$ cat config.mk
export PLATFORM = asap7
export DESIGN_NAME = trsq8_timer
export DESIGN_NICKNAME = d
export VERILOG_FILES = /design/src/rtl/trsq8_timer.sv
export SDC_FILE = /design/constraint.sdc
export NUM_CORES = 1
export LEC_CHECK = 0
export BUFFER_PORTS_ARGS = -buffer_cell BUFx2_ASAP7_75t_R
export CORE_ASPECT_RATIO = 1.4
export CORE_MARGIN = 1
export CORE_UTILIZATION = 52
export CORNER = BC
export DETAILED_ROUTE_END_ITERATION = 6
export HOLD_SLACK_MARGIN = 3.0
export MAX_ROUTING_LAYER = M5
export PLACE_DENSITY = 0.77
export SETUP_SLACK_MARGIN = 5.0
export SYNTH_ARGS = -nofsm -noshare
export SYNTH_HDL_FRONTEND = slang
export SYNTH_SLANG_ARGS = --single-unit
$ cat constraint.sdc
# times in ps, capacitances in fF
create_clock -name clk_ip -period 200 [get_ports clk_ip]
set_input_delay 50 -clock clk_ip [delete_from_list [all_inputs] [get_ports clk_ip]]
set_output_delay 50 -clock clk_ip [all_outputs]
set_load 0.5 [all_outputs]
$ cat src/rtl/trsq8_timer.sv
// trsq8_timer: 8-bit interval timer on the TRSQ8 peripheral bus.
// Four registers at BASE_ADDR..BASE_ADDR+3: CTRL, PERIOD, COUNT, STATUS.
module trsq8_timer #(
  parameter logic [7:0] BASE_ADDR = 8'h10
) (
  input  logic       clk_ip,
  input  logic       reset_ip,
  input  logic [7:0] addr_ip,
  input  logic [7:0] data_ip,
  output logic [7:0] data_op,
  input  logic       wr_en_ip,
  input  logic       rd_en_ip,
  output logic       irq_op
);

  localparam int unsigned DW = 8;
  localparam int unsigned PW = 4;

  localparam logic [1:0] OFF_CTRL   = 2'd0;
  localparam logic [1:0] OFF_PERIOD = 2'd1;
  localparam logic [1:0] OFF_COUNT  = 2'd2;
  localparam logic [1:0] OFF_STATUS = 2'd3;

  logic          en_q, en_d;
  logic          auto_q, auto_d;
  logic          irq_en_q, irq_en_d;
  logic [PW-1:0] presc_q, presc_d;
  logic [PW-1:0] pc_q, pc_d;
  logic [DW-1:0] period_q, period_d;
  logic [DW-1:0] count_q, count_d;
  logic          ovf_q, ovf_d;
  logic          irq_q, irq_d;

  logic          sel;
  logic          wr_ctrl, wr_period, wr_count, wr_status;
  logic          tick;
  logic          ovf_evt;
  logic [DW-1:0] rdata;

  // Address decode and write strobes per register.
  always_comb begin
    sel       = (addr_ip[7:2] == BASE_ADDR[7:2]);
    wr_ctrl   = sel && wr_en_ip && (addr_ip[1:0] == OFF_CTRL);
    wr_period = sel && wr_en_ip && (addr_ip[1:0] == OFF_PERIOD);
    wr_count  = sel && wr_en_ip && (addr_ip[1:0] == OFF_COUNT);
    wr_status = sel && wr_en_ip && (addr_ip[1:0] == OFF_STATUS);
  end

  // Prescaler tick; a COUNT write in the same cycle swallows the counter event.
  always_comb begin
    tick    = en_q && (pc_q == presc_q);
    ovf_evt = tick && !wr_count && (count_q >= period_q);
  end

  // Next-state: timer progression first, then bus writes override.
  always_comb begin
    en_d     = en_q;
    auto_d   = auto_q;
    irq_en_d = irq_en_q;
    presc_d  = presc_q;
    pc_d     = pc_q;
    period_d = period_q;
    count_d  = count_q;
    ovf_d    = ovf_q;

    if (en_q) begin
      pc_d = tick ? '0 : PW'(pc_q + PW'(1));
    end

    if (tick && !wr_count) begin
      count_d = ovf_evt ? '0 : DW'(count_q + DW'(1));
    end

    // Overflow set has priority over a same-cycle write-1-clear.
    if (wr_status && data_ip[0]) begin
      ovf_d = 1'b0;
    end
    if (ovf_evt) begin
      ovf_d = 1'b1;
      if (!auto_q) begin
        en_d = 1'b0;
      end
    end

    if (wr_ctrl) begin
      en_d     = data_ip[0];
      auto_d   = data_ip[1];
      irq_en_d = data_ip[2];
      presc_d  = data_ip[7:4];
      if (!en_q && data_ip[0]) begin
        pc_d = '0;
      end
    end
    if (wr_period) begin
      period_d = data_ip;
    end
    if (wr_count) begin
      count_d = data_ip;
    end

    irq_d = ovf_d && irq_en_d;
  end

  // State register with synchronous reset.
  always_ff @(posedge clk_ip) begin
    if (reset_ip) begin
      en_q     <= 1'b0;
      auto_q   <= 1'b0;
      irq_en_q <= 1'b0;
      presc_q  <= '0;
      pc_q     <= '0;
      period_q <= 8'hFF;
      count_q  <= '0;
      ovf_q    <= 1'b0;
      irq_q    <= 1'b0;
    end else begin
      en_q     <= en_d;
      auto_q   <= auto_d;
      irq_en_q <= irq_en_d;
      presc_q  <= presc_d;
      pc_q     <= pc_d;
      period_q <= period_d;
      count_q  <= count_d;
      ovf_q    <= ovf_d;
      irq_q    <= irq_d;
    end
  end

  // Zero-latency read mux; drives zero when not selected so responders can be OR-ed.
  always_comb begin
    rdata = '0;
    if (sel && rd_en_ip) begin
      case (addr_ip[1:0])
        OFF_CTRL:   rdata = {presc_q, 1'b0, irq_en_q, auto_q, en_q};
        OFF_PERIOD: rdata = period_q;
        OFF_COUNT:  rdata = count_q;
        default:    rdata = {6'b0, en_q, ovf_q};
      endcase
    end
  end

  assign data_op = rdata;
  assign irq_op  = irq_q;

endmodule

* After elaboration in Yosys (flattened, before gate mapping)
Index checks and enable logic that the tools add are counted.
** Storage, ports and cells
- Bits of input ports :: 20
- Bits in writable memories :: 0
- Flip-flop bits (word level) :: 29
- ROM bits :: 0
- Memories kept :: 0
- Output and inout port bits :: 9
- Logic and storage cells :: 51
- Latch bits :: 0
** Cells by class
- Multipliers :: 0
- Div/mod/pow operators :: 0
- Reduce and logical (&&, ||, !) cells :: 18
- Equality and inequality tests :: 6
- Add/sub/neg operators :: 2
- Shift-type cells :: 0
- $lt $le $gt $ge :: 1
- Bitwise logic cells :: 0
- Muxes and demuxes :: 15
** Operator list (number)
- two-way mux 8 bit :: 4
- one-hot mux 8 bit (3 select lines) :: 1
- two-way mux 4 bit :: 4
- logical AND 1 bit :: 12
- adder 8 x 1 -> 8 bit (second input constant) :: 1
- >= comparator 8 bit :: 1
- equality test 6 x 3 -> 1 bit (second input constant) :: 1
- two-way mux 1 bit :: 6
- adder 4 x 1 -> 4 bit (second input constant) :: 1
- equality test 2 bit (second input constant) :: 2
- equality test 4 bit :: 1
- nonzero test 2 bit :: 2
- equality test 2 x 1 -> 1 bit (second input constant) :: 1
- logical NOT 1 bit :: 2
- logical NOT 2 bit :: 1
- != test 2 x 1 -> 1 bit (second input constant) :: 1
- AND reduction 2 bit :: 1

* Logic depth before layout (Yosys ltp)
Gate-level depths: netlist of the first run.
- Depth in word-level cells :: 9
- Gate-level depth with buffers :: 7
- Depth with buffers taken out :: 6

* Worst setup path before layout of the first run
Ideal clock, no wire load.
- Kind :: input -> register
- Start :: in addr_ip[3]
- End :: reg count_q[3]
- Buffers on the path :: 1
- Data arrival time :: 215.7 ps
- Library setup time :: 9.2 ps
- Path slack :: -24.8 ps
- Required time :: 190.8 ps
- Cell stages on the path :: 7
- Path through :: OR4x1 OR4x1 BUFx6f OR3x2 OA211x2 AO21x1 AO32x1
** On the way
- Word-level cells in the longest chain between the ends :: 9
- Elaborated cells on any way between the ends :: 10
- Those cells by class :: eq/ne (1); mux (3); reduce/logical (6)
** Ends and longest elaborated chain
- start, declared :: RTL line 8 : input logic [7:0] addr_ip,
- equality test 6 x 3 -> 1 bit * :: RTL line 42 : sel = (addr_ip[7:2] == BASE_ADDR[7:2]);
- logical AND 1 bit * (2 in series) :: RTL line 45 : wr_count = sel && wr_en_ip && (addr_ip[1:0] == OFF_COUNT);
- logical NOT 1 bit :: RTL line 52, 70
- logical AND 1 bit :: RTL line 52, 70
- logical AND 1 bit :: RTL line 52 : ovf_evt = tick && !wr_count && (count_q >= period_q);
- two-way mux 8 bit :: RTL line 71 : count_d = ovf_evt ? '0 : DW'(count_q + DW'(1));
- two-way mux 8 bit :: RTL line 70 : if (tick && !wr_count) begin
- two-way mux 8 bit :: RTL line 97 : if (wr_count) begin
- end signal, assigned :: RTL line 123 : count_q <= count_d;
- end, declared :: RTL line 30 : logic [DW-1:0] count_q, count_d;
Mark *: on every way between the ends. The rest lies on a longest branch, timed or not. The select of a mux whose other input is x is not followed.
A chain may end at the register's enable or synchronous reset.

* Worst setup path in the final report of the first run
- Start :: reg count_q[6]
- End :: out data_op[6]
** On the way
- Word-level cells in the longest chain between the ends :: 2
** Ends and longest elaborated chain
- one-hot mux 8 bit (3 select lines) :: RTL line 133 : case (addr_ip[1:0])
- two-way mux 8 bit :: RTL line 132 : if (sel && rd_en_ip) begin
- end, declared :: RTL line 10 : output logic [7:0] data_op,
No other way between the ends.

==> impl_metrics.py, run 1 <==
metrics = {
    "cells_and_area": {
        "area_growth_pct": 31.45,
        "nets": 330,
        "fin_cells": 374,
        "fillCellCount": 296,
        "antenna_cells": 0,
        "layout-drive-gt1-share": 0.4806,
    },
    "placed_design": {
        "place_inst": 356,
        "dp_worst_setup_slack_ps": -16.91,
        "gp_congestion": 0.5669,
        "portBuffers": 28,
        "place_hpwl_microns": 489.8,
    },
    "synth": {
        "yosysSeqAreaShare": 0.2976,
        "syn_inst": 237,
        "synth.distinct_cells": 29,
        "syn_area_sq_um": 28.42,
        "synth_ff_type": "DFFHQNx1",
        "ys_ff_latch": 29,
        "synth_warnings": 1,
        "synthArstFlopShare": 0,
        "syn_avg_cell_area_sq_um": 0.1199,
        "syn-num-nets": 257,
    },
    "sta": {
        "timing.final.crit_share": 1.069,
        "max_freq_mhz": 4676,
        "rsz0062_at_grt": "true",
        "fin_crit_ps": 213.8,
        "tightest_slew_ps": 44.14,
        "whs_ps": 34.38,
        "skew_ps": 3.337,
        "setup_violations": 10,
        "relSlewSlack": 0.8621,
        "hold_viol_final": 0,
        "finalMaxSlewViolations": 0,
        "setup_ws_ps": -13.85,
    },
    "floorplanning": {
        "design.core.area_sq_um": 53.65,
        "initial_core_util": 0.5296,
        "ios": 29,
        "die_height_microns": 10.75,
        "die_width_microns": 8.247,
        "std_cell_rows": 32,
        "dieArea_sq_um": 88.62,
    },
    "clock_tree": {
        "clock_latency_ps": 37,
        "cts_root_buf": "BUFx2",
        "cts_tree": "done",
        "h-tree-depth": 2,
        "clockBufferDepth": 2,
        "cts.sinks": 29,
        "hold_buffers": 0,
        "cts_buffers": 5,
        "clkTransAtPathRegs_ps": 21,
    },
    "grt": {
        "grt_usage": 0.1223,
        "grt_pass1_wl_microns": 1031,
        "grt_pass1_vias": 2356,
        "overflow": 0,
        "grt_max_degree": 14,
    },
    "power": {
        "ir_drop_uv": 2591,
        "p_per_area_mw_per_mm2": 10650,
        "p_leak_nw": 28.34,
    },
    "run_status": {
        "status": "complete, but fails checks",
        "failed_checks": "setup timing",
    },
    "setup_path": {
        "cp_data_arrival_time_ps": 164,
        "crit_required_ps": 150,
        "start_kind": "flop",
        "crit_fanout": 2,
        "crit_type": "flop to output port",
        "endpoint_kind": "output port",
    },
    "drt": {
        "firstDrtPassIters": 4,
        "ant_nets": 0,
        "drc_errors": 0,
        "vias": 2358,
        "drt-m2-wl_microns": 218,
        "wl_m4_microns": 52,
        "drtIter0Drc": 43,
        "drt-wirelength-per-cell_microns": 1.668,
        "wl_m3_microns": 334,
        "finalWirelength_microns": 624,
        "vias_per_cell": 6.305,
    },
    "min_path": {
        "hp-class": "input pin to flop",
    },
    "flow_run": {
        "cap_violations": 0,
    },
}
==> flip-flops by register name (all words and copies together), names as in the netlist <==
signal and cells:
count_q 8, period_q 8, pc_q 4, presc_q 4, auto_q 1, en_q 1, irq_en_q 1, irq_op 1
ovf_q 1
==> worst max-delay path: stages (launching register included) <==
cell and delay, ps:
DFFHQNx1 41, BUFx3 17, AND2x4 13, AO21x1 17, OAI22x1 11, AND2x2 16
BUFx3 11
==> what timing repair did <==
action                                  in CTS  in global routing
gates resized for setup                     16                  2
setup buffers                               10                  5
endpoints found under the hold margin        0                  0
pin swaps                                   10                 13
endpoints found under the setup margin      12                 15
==> cells by family after synthesis <==
family / share of synthesized area
adder cells (fa/ha/maj): 0.004618
XOR/XNOR: 0.07337
AND/OR/NAND/NOR: 0.2950
flip-flops: 0.2976
buffers and inverters: 0.06927
AO/OA/AOI/OAI: 0.2601
==> layout make-up <==
type | count | area, sq um | share of cell area
Multi-Input combinational cell | 174 | 18.55 | 0.4965
Tap cell | 64 | 1.866 | 0.04996
Timing Repair Buffer | 80 | 7.028 | 0.1881
Clock buffer | 7 | 0.5540 | 0.01483
Sequential cell | 29 | 8.456 | 0.2264
Inverter | 20 | 0.9040 | 0.02420
==> cells in the mapped netlist, types with 3 or more instances <==
cell type / count / area, sq um
AND2x2: 13 / 1.137
AND3x1: 7 / 0.6124
AO21x1: 24 / 2.100
AOI21x1: 3 / 0.3499
BUFx2: 13 / 0.9477
DFFHQNx1: 29 / 8.456
INVx1: 20 / 0.8748
NAND2x1: 32 / 2.799
NOR2x1: 5 / 0.4374
OA211x2: 15 / 1.750
OA21x2: 5 / 0.5103
OAI21x1: 8 / 0.9331
OAI22x1: 6 / 0.8748
OR2x2: 6 / 0.5249
OR3x1: 20 / 1.750
OR4x1: 4 / 0.4082
XNOR2x2: 7 / 1.123
XOR2x2: 6 / 0.9623
==> through the flow <==
step | power (W) | TNS (ps) | area (sq um) | util
after floorplan | 0.0002552 | -34.24 | 28.65 | -
after global placement | 0.0002777 | -445.1 | 35.14 | 0.6549
after detailed placement | 0.0002780 | -474.0 | 35.14 | 0.6549
after CTS | 0.0003992 | -45.73 | 37.06 | 0.6908
after global routing | 0.0004076 | -110.7 | 37.35 | 0.6962
final | 0.0003979 | -63.58 | 37.35 | 0.6962
==> where the power goes <==
part | switching [W] | leakage (nW) | internal, W | total (W)
clock network | 0.0000750 | 0.348 | 0.0000519 | 0.000127
registers | 0.000000238 | 4.45 | 0.000217 | 0.000218
logic | 0.0000275 | 23.5 | 0.0000260 | 0.0000534
total | 0.000103 | 28.3 | 0.000295 | 0.000398
==> path summary, 6_finish.rpt <==
check	from	to	slack, ps	cells past startpoint
max	count_q[6]	data_op[6]	-14	6
min	data_ip[4]	presc_q[0]	34	2
max reg2reg	count_q[7]	count_q[4]	-5	7
min reg2reg	period_q[1]	period_q[1]	48	2
==> per-layer routing <==
layer	global-route usage	part of all wire
M7	-	0
M6	-	0
M5	0.03119	0.030
M4	0.02594	0.083
M3	0.2039	0.54
M2	0.1923	0.35
==> cells in the final DEF, fill, tap and decap left out, types with 2 or more instances in the layout <==
cell and n:
OAI21x1 8, OA211x2 15, INVx2 2, AO21x1 23, XNOR2x2 7, INVx1 18, BUFx2 26, OR3x2 2
OAI22x1 6, DFFHQNx1 29, OR3x1 19, AND2x4 3, NOR2x1 2, NAND2x1 32, BUFx3 54, AND2x2 10
OR2x2 6, AO22x1 2, AO32x1 2, NOR2x2 3, XOR2x2 6, BUFx6f 5, OA21x2 5, AOI21x1 3
AND3x1 7, OR4x1 4, BUFx4f 2
No activity file was read; power rests on OpenSTA's default activity.
==> run 2: changes to the inputs <==
--- a/config.mk
+++ b/config.mk
@@ -13,7 +13,7 @@
 export DETAILED_ROUTE_END_ITERATION = 6
 export HOLD_SLACK_MARGIN = 3.0
 export MAX_ROUTING_LAYER = M5
-export PLACE_DENSITY = 0.77
+export PLACE_DENSITY = 0.74
 export SETUP_SLACK_MARGIN = 5.0
 export SYNTH_ARGS = -nofsm -noshare
 export SYNTH_HDL_FRONTEND = slang
==> constraint.sdc (replaced) <==
# times in ps, capacitances in fF
create_clock -name clk_ip -period 270 [get_ports clk_ip]
set_input_delay 67.5 -clock clk_ip [delete_from_list [all_inputs] [get_ports clk_ip]]
set_output_delay 67.5 -clock clk_ip [all_outputs]
set_load 0.5 [all_outputs]
==> impl_metrics.py, run 2 (same netlist as run 1, synthesis figures left out) <==
metrics = {
    "setup_path": {
        "r2r-end": "count_q[1]",
        "crit_fanout": 17,
        "cp_data_arrival_time_ps": 183,
        "rr_startpoint": "period_q[6]",
        "worstSetupStartpoint": "addr_ip[1]",
        "ff2ff_path_depth": 6,
        "cp-endpoint": "data_op[5]",
        "crit_type": "input pin to output port",
        "regToRegSetupSlack_ps": 59,
        "endpoint_kind": "output port",
        "start_kind": "input pin",
        "crit_required_ps": 203,
    },
    "sta": {
        "setup_tns_ps": 0,
        "rsz0062_at_grt": "false",
        "timing.final.crit_share": 0.9270,
        "finalMaxSlewViolations": 0,
        "setup_violations": 0,
        "hold_viol_final": 0,
        "max_freq_mhz": 3996,
        "skew_ps": 3.927,
        "tightest_slew_ps": 55.64,
        "fin_crit_ps": 250.3,
        "relSlewSlack": 0.8261,
    },
    "run_status": {
        "status": "complete, no violations",
    },
    "cells_and_area": {
        "antenna_cells": 0,
        "layout-drive-gt1-share": 0.3694,
        "reg_top3": "count_q (8), period_q (8)",
        "layout_common_cells": "BUFx2 (34), NAND2x1 (32), DFFHQNx1 (29), AO21x1 (24)",
        "area_growth_pct": 14.88,
        "nets": 287,
        "final_common_cell": "BUFx2",
    },
    "power": {
        "netSwitchingPower_w": 0.00007785,
        "power_frac_comb": 0.111,
        "p_leak_nw": 21.21,
        "power.total_w": 0.0002935,
        "intPower_w": 0.0002156,
        "ir_drop_uv": 1882,
        "pwr-share-clk": 0.340,
        "seqPwrFrac": 0.549,
        "p_sw_frac": 0.2652,
        "p_per_area_mw_per_mm2": 8991,
    },
    "drt": {
        "vias_per_cell": 6.515,
        "wl_m3_microns": 299,
        "drt-wirelength-per-cell_microns": 1.708,
        "firstDrtPassIters": 2,
        "vias": 2163,
        "ant_nets": 0,
        "drt-m2-wl_microns": 212,
        "drc_errors": 0,
        "wl_m4_microns": 35,
        "drtIter0Drc": 58,
        "finalWirelength_microns": 567,
    },
    "floorplanning": {
        "die_width_microns": 8.247,
        "design.core.area_sq_um": 53.65,
        "initial_core_util": 0.5296,
        "dieArea_sq_um": 88.62,
        "ios": 29,
        "die_height_microns": 10.75,
        "std_cell_rows": 32,
    },
    "min_path": {
        "hold_depth": 2,
        "hp-class": "flop to flop",
    },
    "clock_tree": {
        "clockBufferDepth": 2,
        "postCtsSetupBuffers": 0,
        "cts_root_buf": "BUFx2",
        "clkTransAtPathRegs_ps": 22,
        "hold_buffers": 0,
        "cts_buffers": 5,
        "h-tree-depth": 2,
        "ctsResizeCount": 0,
        "clock_latency_ps": 38,
        "cts_tree": "done",
        "cts.sinks": 29,
    },
    "grt": {
        "grt_pass1_vias": 2075,
        "overflow": 0,
        "grt_usage": 0.1113,
        "grt_pass1_wl_microns": 950,
        "grt_max_degree": 18,
    },
    "placed_design": {
        "place_hpwl_microns": 449.4,
        "portBuffers": 28,
        "gp_congestion": 0.5261,
    },
    "flow_run": {
        "cap_violations": 0,
    },
}
==> run 2: area by class of cell <==
| cell class | instances | area, sq um |
|---|---|---|
| fillers | 329 | 21.01 |
| multi-input cells | 174 | 17.99 |
| flip-flops and latches | 29 | 8.456 |
| repair buffers | 37 | 2.829 |
| well taps | 64 | 1.866 |
| inverters | 20 | 0.8748 |
| clock buffers | 7 | 0.5540 |
| clock inverters | 1 | 0.07290 |
==> run 2: routing by layer <==
metal,part of all wire,global-route usage
M4,0.062,0.01840
M5,0.035,0.03119
M7,0,-
M3,0.53,0.1861
M2,0.37,0.1765
M6,0,-
==> run 2: how the worst min path moves through the flow <==
stage	slack (ps)	start	to
finish	48	period_q[0]	period_q[0]
global route	50	period_q[1]	period_q[1]
CTS	48	period_q[0]	period_q[0]
detailed placement	48	period_q[0]	period_q[0]
global placement	47	period_q[0]	period_q[0]
floorplan	46	period_q[0]	period_q[0]
==> run 2: power by group through the flow <==
stage / clock network, W / logic (W) / registers, W
2_1_floorplan: 0 / 0.0000207 / 0.000168
3_3_place_gp: 0 / 0.0000324 / 0.000168
3_5_place_dp: 0 / 0.0000326 / 0.000168
4_1_cts: 0.000101 / 0.0000327 / 0.000161
5_1_grt: 0.000105 / 0.0000341 / 0.000161
6_report: 0.0000997 / 0.0000326 / 0.000161
==> run 2: critical path: stages <==
cell	delay (ps)
BUFx2	12
BUFx3	23
AND2x2	20
AO21x1	18
OAI22x1	11
AND2x2	17
BUFx2	12
==> run 2: metrics by stage <==
step | hold slack, ps | area [sq um] | worst slack, ps | util | std cells
2_1_floorplan | 45.99 | 28.42 | 19.47 | - | 237
3_5_place_dp | 47.79 | 32.02 | 15.60 | 0.5967 | 324
6_report | 48.28 | 32.64 | 19.72 | 0.6084 | 332
4_1_cts | 48.25 | 32.64 | 21.28 | 0.6084 | 332
5_1_grt | 49.84 | 32.64 | 16.36 | 0.6084 | 332
3_3_place_gp | 47.11 | 32.02 | 17.07 | 0.5967 | 324
